## config.mk

```make
export PLATFORM = ihp-sg13g2
export DESIGN_NAME = smm_tile_accum_flat
export DESIGN_NICKNAME = d
export VERILOG_FILES = /design/src/rtl/smm_tile_accum_if.sv /design/src/rtl/smm_tile_accum.sv /design/src/flat_wrapper.sv
export SDC_FILE = /design/constraint.sdc
export NUM_CORES = 1
export LEC_CHECK = 0
export ABC_AREA = 1
export BUFFER_PORTS_ARGS = -buffer_cell sg13g2_buf_2
export CORE_UTILIZATION = 50
export CTS_CLUSTER_SIZE = 7
export DETAILED_ROUTE_END_ITERATION = 12
export GPL_TIMING_DRIVEN = 1
export PLACE_DENSITY = 0.77
export SLEW_MARGIN = 5
export SYNTH_ARGS = -nofsm -noshare
export SYNTH_HDL_FRONTEND = slang
export SYNTH_SLANG_ARGS = --single-unit
export TNS_END_PERCENT = 10
```

## constraint.sdc

```tcl
create_clock -name clk -period 5.6 [get_ports clk]
set_input_delay 0.56 -clock clk [delete_from_list [all_inputs] [get_ports clk]]
set_output_delay 0.56 -clock clk [all_outputs]
set_load 0.02 [all_outputs]
```

## src/rtl/smm_tile_accum_if.sv

```systemverilog
// Tile accumulator bus: partial-product input stream and finished-tile output stream.
// master = producer/consumer side, slave = accumulator side.
interface smm_tile_accum_if #(
    parameter int DATAWIDTH = 32,
    parameter int CNTWIDTH  = 8
);
    localparam int BUSWIDTH = 4 * DATAWIDTH;

    logic                in_valid;
    logic                in_ready;
    logic [BUSWIDTH-1:0] in_data;
    logic                in_last;
    logic                out_valid;
    logic                out_ready;
    logic [BUSWIDTH-1:0] out_data;
    logic [CNTWIDTH-1:0] out_beats;
    logic                out_ovf;

    modport master (
        output in_valid, in_data, in_last, out_ready,
        input  in_ready, out_valid, out_data, out_beats, out_ovf
    );

    modport slave (
        input  in_valid, in_data, in_last, out_ready,
        output in_ready, out_valid, out_data, out_beats, out_ovf
    );
endinterface

```

## src/rtl/smm_tile_accum.sv

```systemverilog
// smm_tile_accum: sums successive signed 2x2 partial-product tiles over K into one
// result tile and emits it on a valid/ready output with beat count and overflow flag.
// Optional feature macro SMM_ACC_SAT_EN: overflowing lanes clamp to the signed
// extremes instead of wrapping; out_ovf is reported either way.
module smm_tile_accum #(
    parameter int DATAWIDTH = 32,
    parameter int CNTWIDTH  = 8
) (
    input  logic              clk,
    input  logic              rst,
    smm_tile_accum_if.slave   bus
);
    localparam int          BUSWIDTH = 4 * DATAWIDTH;
    localparam int unsigned LANES    = 4;

    typedef enum logic {ACCUM, HOLD} state_t;

    state_t                r_state;
    state_t                w_state_nxt;
    logic [BUSWIDTH-1:0]   r_acc;
    logic [CNTWIDTH-1:0]   r_beat_cnt;
    logic                  r_ovf_acc;
    logic [BUSWIDTH-1:0]   r_out_data;
    logic [CNTWIDTH-1:0]   r_out_beats;
    logic                  r_out_ovf;

    logic                  w_out_valid;
    logic                  w_hold;
    logic                  w_beat;
    logic [CNTWIDTH-1:0]   w_cnt_inc;
    logic [DATAWIDTH-1:0]  w_base [LANES];
    logic [DATAWIDTH-1:0]  w_lane [LANES];
    logic [DATAWIDTH-1:0]  w_raw  [LANES];
    logic [BUSWIDTH-1:0]   w_sum;
    logic [LANES-1:0]      w_lane_ovf;
    logic                  w_ovf;

    assign w_out_valid   = (r_state == HOLD);
    assign w_hold        = w_out_valid & ~bus.out_ready;
    assign w_beat        = bus.in_valid & ~w_hold;
    assign w_cnt_inc     = (r_beat_cnt == '1) ? r_beat_cnt : r_beat_cnt + CNTWIDTH'(1);
    assign w_ovf         = |w_lane_ovf;

    assign bus.in_ready  = ~w_hold;
    assign bus.out_valid = w_out_valid;
    assign bus.out_data  = r_out_data;
    assign bus.out_beats = r_out_beats;
    assign bus.out_ovf   = r_out_ovf;

    // Per-lane signed add of the incoming tile onto the running sum, with overflow detect.
    always_comb begin
        w_sum      = '0;
        w_lane_ovf = '0;
        for (int unsigned i = 0; i < LANES; i++) begin
            w_base[i] = (r_beat_cnt == '0) ? '0 : r_acc[i*DATAWIDTH +: DATAWIDTH];
            w_lane[i] = bus.in_data[i*DATAWIDTH +: DATAWIDTH];
            w_raw[i]  = w_base[i] + w_lane[i];
            w_lane_ovf[i] = (w_base[i][DATAWIDTH-1] == w_lane[i][DATAWIDTH-1]) &&
                            (w_raw[i][DATAWIDTH-1] != w_base[i][DATAWIDTH-1]);
`ifdef SMM_ACC_SAT_EN
            if (w_lane_ovf[i]) begin
                w_sum[i*DATAWIDTH +: DATAWIDTH] = w_base[i][DATAWIDTH-1] ?
                    {1'b1, {(DATAWIDTH-1){1'b0}}} : {1'b0, {(DATAWIDTH-1){1'b1}}};
            end else begin
                w_sum[i*DATAWIDTH +: DATAWIDTH] = w_raw[i];
            end
`else
            w_sum[i*DATAWIDTH +: DATAWIDTH] = w_raw[i];
`endif
        end
    end

    // State register.
    always_ff @(posedge clk or negedge rst) begin
        if (!rst) begin
            r_state <= ACCUM;
        end else begin
            r_state <= w_state_nxt;
        end
    end

    // Next state: a last beat always (re)loads the output; otherwise a handshake drains it.
    always_comb begin
        w_state_nxt = r_state;
        case (r_state)
            ACCUM: begin
                if (w_beat && bus.in_last) begin
                    w_state_nxt = HOLD;
                end
            end
            HOLD: begin
                if (w_beat && bus.in_last) begin
                    w_state_nxt = HOLD;
                end else if (bus.out_ready) begin
                    w_state_nxt = ACCUM;
                end
            end
            default: w_state_nxt = ACCUM;
        endcase
    end

    // Accumulator and output tile registers; a last beat closes the tile and clears the sum.
    always_ff @(posedge clk or negedge rst) begin
        if (!rst) begin
            r_acc       <= '0;
            r_beat_cnt  <= '0;
            r_ovf_acc   <= 1'b0;
            r_out_data  <= '0;
            r_out_beats <= '0;
            r_out_ovf   <= 1'b0;
        end else if (w_beat) begin
            if (bus.in_last) begin
                r_out_data  <= w_sum;
                r_out_beats <= w_cnt_inc;
                r_out_ovf   <= r_ovf_acc | w_ovf;
                r_acc       <= '0;
                r_beat_cnt  <= '0;
                r_ovf_acc   <= 1'b0;
            end else begin
                r_acc       <= w_sum;
                r_beat_cnt  <= w_cnt_inc;
                r_ovf_acc   <= r_ovf_acc | w_ovf;
            end
        end
    end
endmodule
```

## src/flat_wrapper.sv

```systemverilog
// flat-port wrapper written by rule: the top's interface ports become plain ports
module smm_tile_accum_flat 
#(
    parameter int DATAWIDTH = 32,
    parameter int CNTWIDTH  = 8
)
  (clk, rst, bus_in_valid, bus_in_data, bus_in_last, bus_out_ready, bus_in_ready, bus_out_valid, bus_out_data, bus_out_beats, bus_out_ovf);
  smm_tile_accum_if #(.DATAWIDTH(DATAWIDTH), .CNTWIDTH(CNTWIDTH)) bus_i ();
  input  logic clk;
  input  logic rst;
  input wire logic [$bits(bus_i.in_valid)-1:0] bus_in_valid;
  input wire logic [$bits(bus_i.in_data)-1:0] bus_in_data;
  input wire logic [$bits(bus_i.in_last)-1:0] bus_in_last;
  input wire logic [$bits(bus_i.out_ready)-1:0] bus_out_ready;
  output wire logic [$bits(bus_i.in_ready)-1:0] bus_in_ready;
  output wire logic [$bits(bus_i.out_valid)-1:0] bus_out_valid;
  output wire logic [$bits(bus_i.out_data)-1:0] bus_out_data;
  output wire logic [$bits(bus_i.out_beats)-1:0] bus_out_beats;
  output wire logic [$bits(bus_i.out_ovf)-1:0] bus_out_ovf;
  assign bus_i.in_valid = bus_in_valid;
  assign bus_i.in_data = bus_in_data;
  assign bus_i.in_last = bus_in_last;
  assign bus_i.out_ready = bus_out_ready;
  assign bus_in_ready = bus_i.in_ready;
  assign bus_out_valid = bus_i.out_valid;
  assign bus_out_data = bus_i.out_data;
  assign bus_out_beats = bus_i.out_beats;
  assign bus_out_ovf = bus_i.out_ovf;
  smm_tile_accum #(.DATAWIDTH(DATAWIDTH), .CNTWIDTH(CNTWIDTH)) u_core (.clk(clk), .rst(rst), .bus(bus_i));
endmodule
```

* After elaboration in Yosys (flattened, before gate mapping) *
Index checks and enable logic that the tools add are counted.
W data, S select, Z words.

cells by class
  add/subtract/negate cells = 5
  eq/ne operators = 9
  mux-type cells = 12
  bitwise logic cells = 6
  reduce and logical (&&, ||, !) cells = 8

operators by type and width
  cell                   count
  $add A32 B32 Y32       4
  $mux W128              1
  $mux W32               4
  $mux W8                2
  $add A8 B1 Y8 const B  1
  $eq A8 B8 Y1 const B   1
  $logic_not A8 Y1       1
  $logic_and A1 B1 Y1    5
  $eq A1 B1 Y1           4
  $mux W1                4
  $ne A1 B1 Y1           4
  $reduce_or A4 Y1       1
  $not A1 Y1             3
  $and A1 B1 Y1          2
  $pmux W1 S2            1
  $reduce_and A2 Y1      1
  $or A1 B1 Y1           1

storage, ports and cells
  register bits after elaboration = 275
  bits of input ports = 133
  word-level logic and storage cells = 47

* Logic depth before layout (Yosys ltp) *
Gate-level depths: netlist (run 1).

  depth in word-level cells = 8
  depth in mapped cells = 47
  gate-level depth less buffers = 45

* Worst setup path before layout (run 1) *
OpenSTA, ideal clock, no wires.

  kind = in2reg
  start point = input bus_in_data[0]
  end point = register u_core.r_ovf_acc
  data arrival time = 2.755 ns
  slack = 2.726 ns
  stages on the path = 41
  buffers on the path = 0
  path through = inv_1 -> nor3_2 -> a21oi_1 -> nand2_2 -> nand3_1 -> nand2_2 -> nand2_1 -> nand2_1 -> nand2_2 -> nand2_2 -> nand3_1 -> nand2_1 -> nand2_2 -> nand2_2 -> nand2_2 -> nand2_2 -> nand2_1 -> nand2_2 -> [5 not listed] -> nand2_2 -> nand2_1 -> nand2_2 -> nand2_1 -> nand2_2 -> nand2_1 -> nand2_2 -> nand3_1 -> nand2_1 -> nand2_1 -> nand2_1 -> nand2_1 -> nand2_1 -> nand3_1 -> nor2_1 -> nand2_2 -> nand2_1 -> nand2_2

on the way
  longest elaborated chain between the ends = 6

ends and longest elaborated chain
  item                    line                   text
  start: declaration      flat_wrapper.sv:12     input wire logic [$bits(bus_i.in_data)-1:0] bus_in_data;
  $add A32 B32 Y32        smm_tile_accum.sv:57   w_raw[i] = w_base[i] + w_lane[i];
  $ne A1 B1 Y1            smm_tile_accum.sv:59   (w_raw[i][DATAWIDTH-1] != w_base[i][DATAWIDTH-1]);
  $logic_and A1 B1 Y1     smm_tile_accum.sv:58   w_lane_ovf[i] = (w_base[i][DATAWIDTH-1] == w_lane[i][DATAWIDTH-1]) &&
  $reduce_or A4 Y1        smm_tile_accum.sv:42   assign w_ovf = |w_lane_ovf;
  $or A1 B1 Y1            smm_tile_accum.sv:122  r_ovf_acc <= r_ovf_acc | w_ovf;
  $mux W1                 smm_tile_accum.sv:112  if (bus.in_last) begin
  end signal: assignment  smm_tile_accum.sv:122
  end: declaration        smm_tile_accum.sv:22   logic r_ovf_acc;

No other way between the ends.
A chain may end at the register's enable or synchronous reset.

* Worst setup path in the final report (run 1) *
  start point = register u_core.r_beat_cnt[7]
  end point = register u_core.r_out_data[60] (netlist: u_core.bus.out_data[60])

on the way
  longest elaborated chain between the ends = 3

ends and longest elaborated chain
  item                      line                   text
  start: declaration        smm_tile_accum.sv:21   logic [CNTWIDTH-1:0] r_beat_cnt;
  start signal: assignment  smm_tile_accum.sv:121  r_beat_cnt <= w_cnt_inc;
  $logic_not A8 Y1          smm_tile_accum.sv:55   w_base[i] = (r_beat_cnt == '0) ? '0 : r_acc[i*DATAWIDTH +: DATAWIDTH];
  $mux W32                  smm_tile_accum.sv:55
  $add A32 B32 Y32          smm_tile_accum.sv:57
  end signal: assignment    smm_tile_accum.sv:113  r_out_data <= w_sum;
  end: declaration          smm_tile_accum.sv:23   logic [BUSWIDTH-1:0] r_out_data;

No other way between the ends.

==> results.json, run 1 <==
{
  "rows": 65,
  "dp_slack_ns": 1.88,
  "r2r_start": "u_core.r_beat_cnt[7]",
  "final_cells": 2487,
  "dp.final_hpwl_um": 52900,
  "finClkSkew_ns": 0.0133,
  "yosys_warnings": 1,
  "htree_levels": 3,
  "taps": 0,
  "crit_family": "simple AND/OR/NAND/NOR gates",
  "clkSlewWorstSetupHoldPaths_ns": 0.03,
  "ys_ff_latch": 275,
  "die_w_um": 282,
  "synth.cell_area_um2": 30500,
  "first_global_vias": 15000,
  "crit_top_cell": "nand2_2",
  "crit_path_max_incr_delay_ns": 0.25,
  "final_util_pct": 57.2,
  "final.setup.worst_slack_ns": 1.82,
  "layout_commonest_cell": "inv_1",
  "die_height_um": 282,
  "reg2reg_depth": 38,
  "synth-seq-area-share_pct": 44.1,
  "gp_congestion": 0.559,
  "ir_drop_mv": 3.72,
  "critPathBufInv": 6,
  "ctsResizeCount": 0,
  "postCtsSetupRepairBufs": 0,
  "setup-tns-final_ns": 0,
  "cap_viol_max_count": 0,
  "fmax_mhz": 264,
  "hold_depth": 2,
  "initial_core_util_pct": 50.4,
  "io_pins": 272,
  "holdCritStartpoint": "u_core.r_acc[11]",
  "netlist_instances": 2126,
  "layout-drive-gt1-share_pct": 18.4,
  "root_buffer": "buf_8",
  "vias": 15000,
  "grt_pass1_wl_um": 102000,
  "cts-buffers-inserted": 49,
  "final_cell_mix": "286 x inv_1, 275 x dfrbpq_1, 271 x buf_2, 262 x nand2_1, 228 x nor2_1",
  "hold_viol_final": 0,
  "min_to": "u_core.r_acc[11]",
  "drv_fanout": 0,
  "antenna_found_initial": 0,
  "finalNetCount": 2621,
  "drc": 0,
  "insertion_delay_ns": 0.31,
  "core_area_um2": 60600,
  "avgViaCountPerCell": 6.01,
  "power_density_nw_per_um2": 217,
  "worstMarginPinSlew_ns": 0.279,
  "syn_area_per_cell_um2": 14.4,
  "outcome": "complete, no violations",
  "rrSetupSlack_ns": 1.82,
  "fin_crit_ns": 3.78,
  "ant_nets": 0,
  "drv_slew": 0,
  "arrival_ns": 3.97,
  "die_area_um2": 79600,
  "antenna_cells": 0,
  "slowest_stage": "dfrbpq_1",
  "rsz0062_at_grt": "no",
  "firstDrtPassIters": 5,
  "avgRoutedWirePerCell_um": 26.4,
  "leakagePower_nw": 1840,
  "routed_wl_um": 65600,
  "clkSinkCount": 275,
  "io_buffers": 271,
  "drt-initial-drc-count": 861,
  "cts_hold_buf": 0,
  "setup.worst_path.class": "flop to flop",
  "dp_cells": 2437,
  "hold_class": "flop to flop",
  "synth.distinct_cells": 35,
  "grt_max_degree": 9,
  "setup_viol": 0,
  "areaGrowthSynthToFinish_pct": 13.5,
  "rr_endpoint": "u_core.bus.out_data[60]",
  "crit_path_max_fanout": 8,
  "synth_nets": 2259,
  "required_ns": 5.78,
  "grt_overflow": 0,
  "fin_crit_sh_pct": 67.6,
  "slew_headroom_pct": 88.9,
  "cts_tree": "done",
  "grt_usage_pct": 10.6,
  "yosys_most_used_dff": "dfrbpq_1",
  "critPathLaunchType": "flop",
  "endpoint_kind": "flop",
  "clockBufferDepth": 3
}
[through the flow]
| step | hold slack (ns) | total power [mW] | instance area [um2] |
|---|---|---|---|
| 3_3_place_gp | 0.278 | 5.70 | 32600 |
| 4_1_cts | 0.289 | 7.56 | 34700 |
| 6_report | 0.289 | 7.54 | 34700 |
| 5_1_grt | 0.302 | 7.88 | 34700 |
| 2_1_floorplan | 0.267 | 5.11 | 30500 |
| 3_5_place_dp | 0.281 | 5.76 | 32600 |
[sequential cells by signal, summed over array words and instances (netlist names)]
register              cells
u_core.bus.out_data     128
u_core.r_acc            128
u_core.bus.out_beats      8
u_core.r_beat_cnt         8
u_core.bus.out_ovf        1
u_core.bus.out_valid      1
u_core.r_ovf_acc          1
[cell usage after synthesis, types with 24 or more instances]
cell        n  area [um2]
nand2_2   104        1130
nand2b_1   34         308
nor2_1    228        1650
xor2_1     55         798
nor3_1     54         490
inv_1     286        1560
dfrbpq_1  275       13500
buf_1      65         472
o21ai_1   212        1920
mux2_1     66        1200
buf_2      24         218
nand3_1    65         590
a21oi_1   197        1790
and3_1     48         610
xnor2_1    63         914
nand2_1   262        1900
[worst min-delay path, delay by kind of cell, from the launching register on]
| kind | cells | cell delay, ns |
|---|---|---|
| flip-flops | 1 | 0.17 |
| AND/OR/NAND/NOR | 1 | 0.04 |
| AO/OA/AOI/OAI | 1 | 0.04 |
[power by group]
group	total, mW	switching, mW	internal [mW]
Clock	1.79	0.612	1.18
Combinational	2.02	1.24	0.779
Sequential	3.73	0.237	3.49
Total	7.54	2.09	5.45
[how the worst max path moves through the flow]
stage,from,endpoint,slack (ns),depth (start not counted)
2_1_floorplan,bus_in_data[0],u_core.r_ovf_acc,2.73,41
6_report,u_core.r_beat_cnt[7],u_core.bus.out_data[60],1.82,38
4_1_cts,u_core.r_beat_cnt[7],u_core.bus.out_data[60],1.84,39
3_5_place_dp,u_core.r_beat_cnt[7],u_core.bus.out_ovf,1.88,44
5_1_grt,u_core.r_beat_cnt[7],u_core.bus.out_data[60],1.38,41
3_3_place_gp,u_core.r_beat_cnt[7],u_core.r_ovf_acc,1.98,44
[cell type report]
class	count	area [um2]
fillers	3306	26000
multi-input cells	1441	13900
flip-flops and latches	275	13500
repair buffers	426	3580
clock buffers	50	2070
inverters	295	1630
[kinds of logic (layout without fill, tap and decap cells)]
family	Yosys count	count (layout)	share of synthesized area, %
simple gates	840	840	23.4
compound gates	415	415	12.4
buf+inv	410	771	10.4
flops	275	275	44.1
xor+xnor	118	118	5.61
mux	68	68	4.05
[per-layer routing]
layer / vias up / GRT usage (%) / routed length, um
Metal2: 6869 / 26.1 / 33800
Metal1: 7691 / - / -
Metal5: - / 0 / 0
Metal4: 0 / 0.259 / 2510
Metal3: 397 / 17.1 / 29300
No activity file was read; power rests on OpenSTA's default activity.
==> run 2: changes to the inputs <==
--- a/config.mk
+++ b/config.mk
@@ -5,13 +5,13 @@
 export SDC_FILE = /design/constraint.sdc
 export NUM_CORES = 1
 export LEC_CHECK = 0
-export ABC_AREA = 1
+export ABC_AREA = 0
 export BUFFER_PORTS_ARGS = -buffer_cell sg13g2_buf_2
 export CORE_UTILIZATION = 50
 export CTS_CLUSTER_SIZE = 7
 export DETAILED_ROUTE_END_ITERATION = 12
 export GPL_TIMING_DRIVEN = 1
-export PLACE_DENSITY = 0.77
+export PLACE_DENSITY = 0.75
 export SLEW_MARGIN = 5
 export SYNTH_ARGS = -nofsm -noshare
 export SYNTH_HDL_FRONTEND = slang
==> constraint.sdc (replaced) <==
create_clock -name clk -period 3.7 [get_ports clk]
set_input_delay 0.37 -clock clk [delete_from_list [all_inputs] [get_ports clk]]
set_output_delay 0.37 -clock clk [all_outputs]
set_load 0.02 [all_outputs]
==> results.json, run 2 <==
{
  "outcome": "complete, no violations",
  "p_sw_mw": 5.33,
  "p_comb_share_pct": 39.1,
  "rows": 76,
  "power_density_nw_per_um2": 340,
  "core_area_um2": 83000,
  "required_ns": 3.85,
  "final.setup.worst_slack_ns": 0.341,
  "yosys_most_used_dff": "dfrbpq_1",
  "setup.worst_path.class": "flop to flop",
  "power.share.switching_pct": 34.4,
  "p_clk_share_pct": 19.1,
  "synth_common_cells": "501 x o21ai_1, 477 x nand2_1, 386 x buf_1, 275 x dfrbpq_1, 236 x xnor2_1",
  "hold_class": "flop to flop",
  "yosys.cell_count.top_type": "o21ai_1",
  "cts_tree": "done",
  "crit_chain": "nor4_2 > buf_1 > a21oi_1 > xnor2_1 > a21oi_1 > and2_1 > a21o_1 > a221oi_1 > a21o_1 > nand4_1 > nand4_1 > nand4_1 > a221oi_1 > a22oi_1 > nor3_2 > xnor2_1 > xor2_1 > o21ai_1",
  "slew_headroom_pct": 79.8,
  "crit_path_max_fanout": 7,
  "yosys_warnings": 1,
  "synth_comb_area_leader": "simple AND/OR/NAND/NOR gates",
  "cts-buffers-inserted": 49,
  "layout-drive-gt1-share_pct": 9.80,
  "fmax_mhz": 298,
  "finalNetCount": 3643,
  "synth_compound_area_share_pct": 21.9,
  "die_w_um": 324,
  "crit_path_max_incr_delay_ns": 0.30,
  "avgRoutedWirePerCell_um": 25.6,
  "p_int_mw": 10.1,
  "final_util_pct": 54.8,
  "final_cell_mix": "501 x o21ai_1, 476 x nand2_1, 309 x buf_1, 282 x buf_2, 275 x dfrbpq_1",
  "leakagePower_nw": 2580,
  "vias": 22100,
  "avgViaCountPerCell": 6.30,
  "clockBufferDepth": 3,
  "critPathBufInv": 1,
  "endpoint_kind": "flop",
  "synth_nets": 3446,
  "taps": 0,
  "ir_drop_mv": 7.14,
  "grt_overflow": 0,
  "finClkSkew_ns": 0.00550,
  "worstMarginPinSlew_ns": 0.507,
  "ys_ff_latch": 275,
  "whs_ns": 0.276,
  "drv_slew": 0,
  "power_frac_seq_pct": 41.8,
  "place_area_um2": 43200,
  "initial_core_util_pct": 50.4,
  "yosys.area.top_type_share_pct": 32.2,
  "ant_nets": 0,
  "synth-xor-area-share_pct": 11.8,
  "root_buffer": "buf_16",
  "gp_congestion": 0.530,
  "hold_viol_final": 0,
  "critPathLaunchType": "flop",
  "die_area_um2": 105000,
  "drv_fanout": 0,
  "synth-seq-area-share_pct": 32.2,
  "routed_wl_um": 89800,
  "synth.cell_area_um2": 41900,
  "dp.final_hpwl_um": 71000,
  "drc": 0,
  "setup_viol": 0,
  "rsz0062_at_grt": "no",
  "firstDrtPassIters": 5,
  "grt_pass1_wl_um": 140000,
  "yosys.area.top_type": "dfrbpq_1",
  "htree_levels": 3,
  "areaGrowthSynthToFinish_pct": 8.64,
  "setup-tns-final_ns": 0,
  "ys_top_cells_by_area": "dfrbpq_1 32%, o21ai_1 11%, nand2_1 8.3%",
  "synthMuxAreaShare_pct": 1.26,
  "cap_viol_max_count": 0,
  "antenna_found_initial": 0,
  "grt_usage_pct": 10.8,
  "dp_slack_ns": 0.144,
  "first_global_vias": 21600,
  "die_height_um": 324,
  "crit_family": "compound AO/OA/AOI/OAI gates",
  "arrival_ns": 3.50,
  "grt_max_degree": 9,
  "clkSinkCount": 275,
  "clkSlewWorstSetupHoldPaths_ns": 0.02,
  "final_area_um2": 45500,
  "syn_area_per_cell_um2": 12.6,
  "fin_crit_sh_pct": 90.8,
  "layout_commonest_cell": "o21ai_1",
  "fin_crit_ns": 3.36,
  "slowest_stage": "buf_1",
  "insertion_delay_ns": 0.27,
  "rrSetupSlack_ns": 0.34,
  "io_buffers": 271,
  "synth.distinct_cells": 33,
  "drt-initial-drc-count": 1337,
  "io_pins": 272,
  "netlist_instances": 3313,
  "antenna_cells": 0,
  "synthSimpleGateAreaFrac_pct": 23.1,
  "crit_top_cell": "nand4_1"
}
[run 2: cell count changes in the layout (fill, tap and decap cells not counted), moves of 55 or more]
| cell | change |
|---|---|
| a21o_1 | +55 |
| a22oi_1 | +145 |
| and2_1 | +75 |
| buf_1 | +154 |
| inv_1 | -179 |
| nand2_1 | +214 |
| nand2_2 | -103 |
| o21ai_1 | +289 |
| xnor2_1 | +173 |
[run 2: metrics by stage]
| stage | total power [mW] | instances |
|---|---|---|
| 3_3_place_gp | 12.4 | 3455 |
| 3_5_place_dp | 12.5 | 3455 |
| 6_report | 15.5 | 3509 |
| 4_1_cts | 15.5 | 3505 |
| 5_1_grt | 16.4 | 3509 |
| 2_1_floorplan | 10.9 | 3313 |
[run 2: final cells by class]
| type | count | area (um2) |
|---|---|---|
| clock buffer | 50 | 2270 |
| multi-input combinational | 2483 | 24300 |
| inverter | 107 | 582 |
| timing repair buffer | 594 | 4840 |
| sequential | 275 | 13500 |
| fill | 4802 | 37500 |
[run 2: path summary, 6_finish.rpt]
kind,to,from,cells past startpoint
setup / recovery,u_core.bus.out_data[126],u_core.r_beat_cnt[0],18
setup reg to reg,u_core.bus.out_data[126],u_core.r_beat_cnt[0],18
hold / removal,u_core.bus.out_data[20],u_core.bus.out_data[20],2
hold reg to reg,u_core.bus.out_data[20],u_core.bus.out_data[20],2
max in group asynchronous,u_core.r_acc[44],rst,5
min in group asynchronous,u_core.r_acc[89],rst,1
[run 2: metal layers]
| layer | track usage [%] | vias to the layer above | wire [um] |
|---|---|---|---|
| Metal1 | - | 11600 | - |
| Metal3 | 17.3 | 455 | 40200 |
| Metal4 | 0.0885 | 2 | 2980 |
| Metal5 | 0 | - | 17 |
| Metal2 | 26.8 | 10000 | 46600 |
[run 2: kinds of logic after synthesis]
logic type / Yosys count
buffers and inverters: 555
xor gates and xnor gates: 340
muxes: 29
and+or+nand+nor: 1173
DFF: 275
AOI/OAI and AO/OA: 941
[run 2: power groups by stage]
| stage | sequential, mW | clock [mW] | combinational (mW) |
|---|---|---|---|
| after floorplan | 6.34 | 0 | 4.60 |
| after global placement | 6.48 | 0 | 5.91 |
| after detailed placement | 6.49 | 0 | 6.00 |
| after CTS | 6.47 | 2.96 | 6.03 |
| after global routing | 6.60 | 3.08 | 6.72 |
| final | 6.47 | 2.95 | 6.05 |
[run 2: worst register-to-register path: stages (launching register included)]
cell and delay (ns):
dfrbpq_1 0.23, nor4_2 0.20, buf_1 0.30, a21oi_1 0.21, xnor2_1 0.11, a21oi_1 0.06
and2_1 0.10, a21o_1 0.12, a221oi_1 0.22, a21o_1 0.19, nand4_1 0.21, nand4_1 0.11
nand4_1 0.22, a221oi_1 0.29, a22oi_1 0.15, nor3_2 0.12, xnor2_1 0.17, xor2_1 0.15
o21ai_1 0.06
[run 2: what timing repair did]
item                                    4_1_cts  5_1_grt
hold buffers                                  0        0
resized for setup                             0        3
endpoints found under the setup margin        0       13
setup buffers                                 0        4
==> run 3: changes to the inputs <==
--- a/config.mk
+++ b/config.mk
@@ -12,7 +12,8 @@
 export DETAILED_ROUTE_END_ITERATION = 12
 export GPL_TIMING_DRIVEN = 1
 export PLACE_DENSITY = 0.75
-export SLEW_MARGIN = 5
+export RECOVER_POWER = 100
+export SLEW_MARGIN = 20
 export SYNTH_ARGS = -nofsm -noshare
 export SYNTH_HDL_FRONTEND = slang
 export SYNTH_SLANG_ARGS = --single-unit
==> results.json, run 3 (synthesis gave the netlist of run 2 again) <==
{
  "outcome": "complete, no violations",
  "hold_class": "flop to flop",
  "drc": 0,
  "cts_tree": "done",
  "die_w_um": 324,
  "holdCritStartpoint": "u_core.bus.out_data[20]",
  "areaGrowthSynthToFinish_pct": 7.97,
  "fmax_mhz": 297,
  "vias": 22200,
  "whs_ns": 0.275,
  "die_area_um2": 105000,
  "antenna_found_initial": 0,
  "drv_slew": 0,
  "wl_metal4_um": 3180,
  "arrival_ns": 3.51,
  "critPathLaunchType": "flop",
  "rr_endpoint": "u_core.bus.out_data[126]",
  "first_global_vias": 21600,
  "required_ns": 3.85,
  "avgViaCountPerCell": 6.32,
  "route.metal3.wl_um": 40100,
  "hold_viol_final": 0,
  "endpoint_kind": "flop",
  "crit_path_max_fanout": 7,
  "initial_core_util_pct": 50.4,
  "fin_crit_sh_pct": 90.9,
  "io_buffers": 271,
  "setup-tns-final_ns": 0,
  "layout-drive-gt1-share_pct": 5.61,
  "dp.final_hpwl_um": 71000,
  "drv_fanout": 0,
  "finClkSkew_ns": 0.00473,
  "final_cell_mix": "501 x o21ai_1, 476 x nand2_1, 456 x buf_1, 275 x dfrbpq_1, 236 x xnor2_1",
  "root_buffer": "buf_16",
  "insertion_delay_ns": 0.27,
  "hold_depth": 2,
  "finalNetCount": 3643,
  "min_to": "u_core.bus.out_data[20]",
  "reg2reg_depth": 18,
  "grt_usage_pct": 10.8,
  "die_height_um": 324,
  "cap_viol_max_count": 0,
  "r2r_start": "u_core.r_beat_cnt[0]",
  "wl_metal2_um": 46200,
  "avgRoutedWirePerCell_um": 25.5,
  "io_pins": 272,
  "drt-initial-drc-count": 1332,
  "core_area_um2": 83000,
  "clkSinkCount": 275,
  "rsz0062_at_grt": "no",
  "grt_overflow": 0,
  "setup_viol": 0,
  "htree_levels": 3,
  "firstDrtPassIters": 5,
  "antenna_cells": 0,
  "grt_pass1_wl_um": 140000,
  "grt_max_degree": 9,
  "place_area_um2": 43200,
  "clkSlewWorstSetupHoldPaths_ns": 0.02,
  "slew_headroom_pct": 79.8,
  "setup.worst_path.class": "flop to flop",
  "fillers": 4874,
  "power_density_nw_per_um2": 339,
  "rows": 76,
  "routed_wl_um": 89500,
  "cts-buffers-inserted": 49,
  "ir_drop_mv": 7.13,
  "rrSetupSlack_ns": 0.34,
  "clockBufferDepth": 3,
  "total_power_mw": 15.3,
  "gp_congestion": 0.530,
  "fin_crit_ns": 3.36,
  "cts_hold_buf": 0,
  "taps": 0,
  "ant_nets": 0,
  "layout_commonest_cell": "o21ai_1",
  "leakagePower_nw": 2570,
  "final_area_um2": 45200,
  "worstMarginPinSlew_ns": 0.507
}
## run 3: cell types whose count changed in the layout (fill, tap and decap cells not counted)
cell   change
buf_1    +147
buf_4      -2
buf_2    -145
## run 3: routing by layer
metal   vias up  share of wire [%]  GRT usage [%]
Metal2    10100                 52           26.8
Metal4        4                3.6         0.0885
Metal1    11600                  -              -
Metal5        -              0.025              0
Metal3      479                 45           17.3
## run 3: worst max path at each step
stage                               startpoint                  endpoint  slack (ns)
after CTS                 u_core.r_beat_cnt[0]          u_core.r_ovf_acc        0.14
final                     u_core.r_beat_cnt[0]  u_core.bus.out_data[126]        0.34
after global routing      u_core.r_beat_cnt[0]          u_core.r_ovf_acc       0.002
after global placement         bus_in_data[33]   u_core.bus.out_data[62]        0.32
after detailed placement  u_core.r_beat_cnt[0]          u_core.r_ovf_acc        0.14
after floorplan                bus_in_data[96]  u_core.bus.out_data[126]        0.70
## run 3: critical path: stages (launching register included)
cell      delay, ns
dfrbpq_1       0.23
nor4_2         0.20
buf_1          0.30
a21oi_1        0.21
xnor2_1        0.11
a21oi_1        0.06
and2_1         0.10
a21o_1         0.12
a221oi_1       0.23
a21o_1         0.20
nand4_1        0.21
nand4_1        0.10
nand4_1        0.22
a221oi_1       0.29
a22oi_1        0.15
nor3_2         0.12
xnor2_1        0.17
xor2_1         0.15
o21ai_1        0.06
## run 3: stage by stage
step                setup slack (ns)  util (%)  instances
floorplan                      0.695         -       3313
global placement               0.324      52.0       3455
detailed placement             0.144      52.0       3455
CTS                            0.140      54.7       3505
global route                 0.00187      54.5       3509
finish                         0.337      54.5       3509
## run 3: where the power goes
group          switching [mW]  internal (mW)  total, mW
clock network           0.989           1.96       2.96
registers               0.747           5.71       6.46
logic                    3.58           2.33       5.92
total                    5.32           10.0       15.3
## run 3: repair_timing
action	4_1_cts	5_1_grt
setup buffers	0	4
resized for setup	0	3
setup endpoints to repair	0	13
## run 3: final cells by class
cell class	instances	area (um2)	share of cell area (%)
repair buffers	594	4570	10.1
multi-input cells	2483	24300	53.8
clock buffers	50	2270	5.02
flip-flops and latches	275	13500	29.8
inverters	107	582	1.29
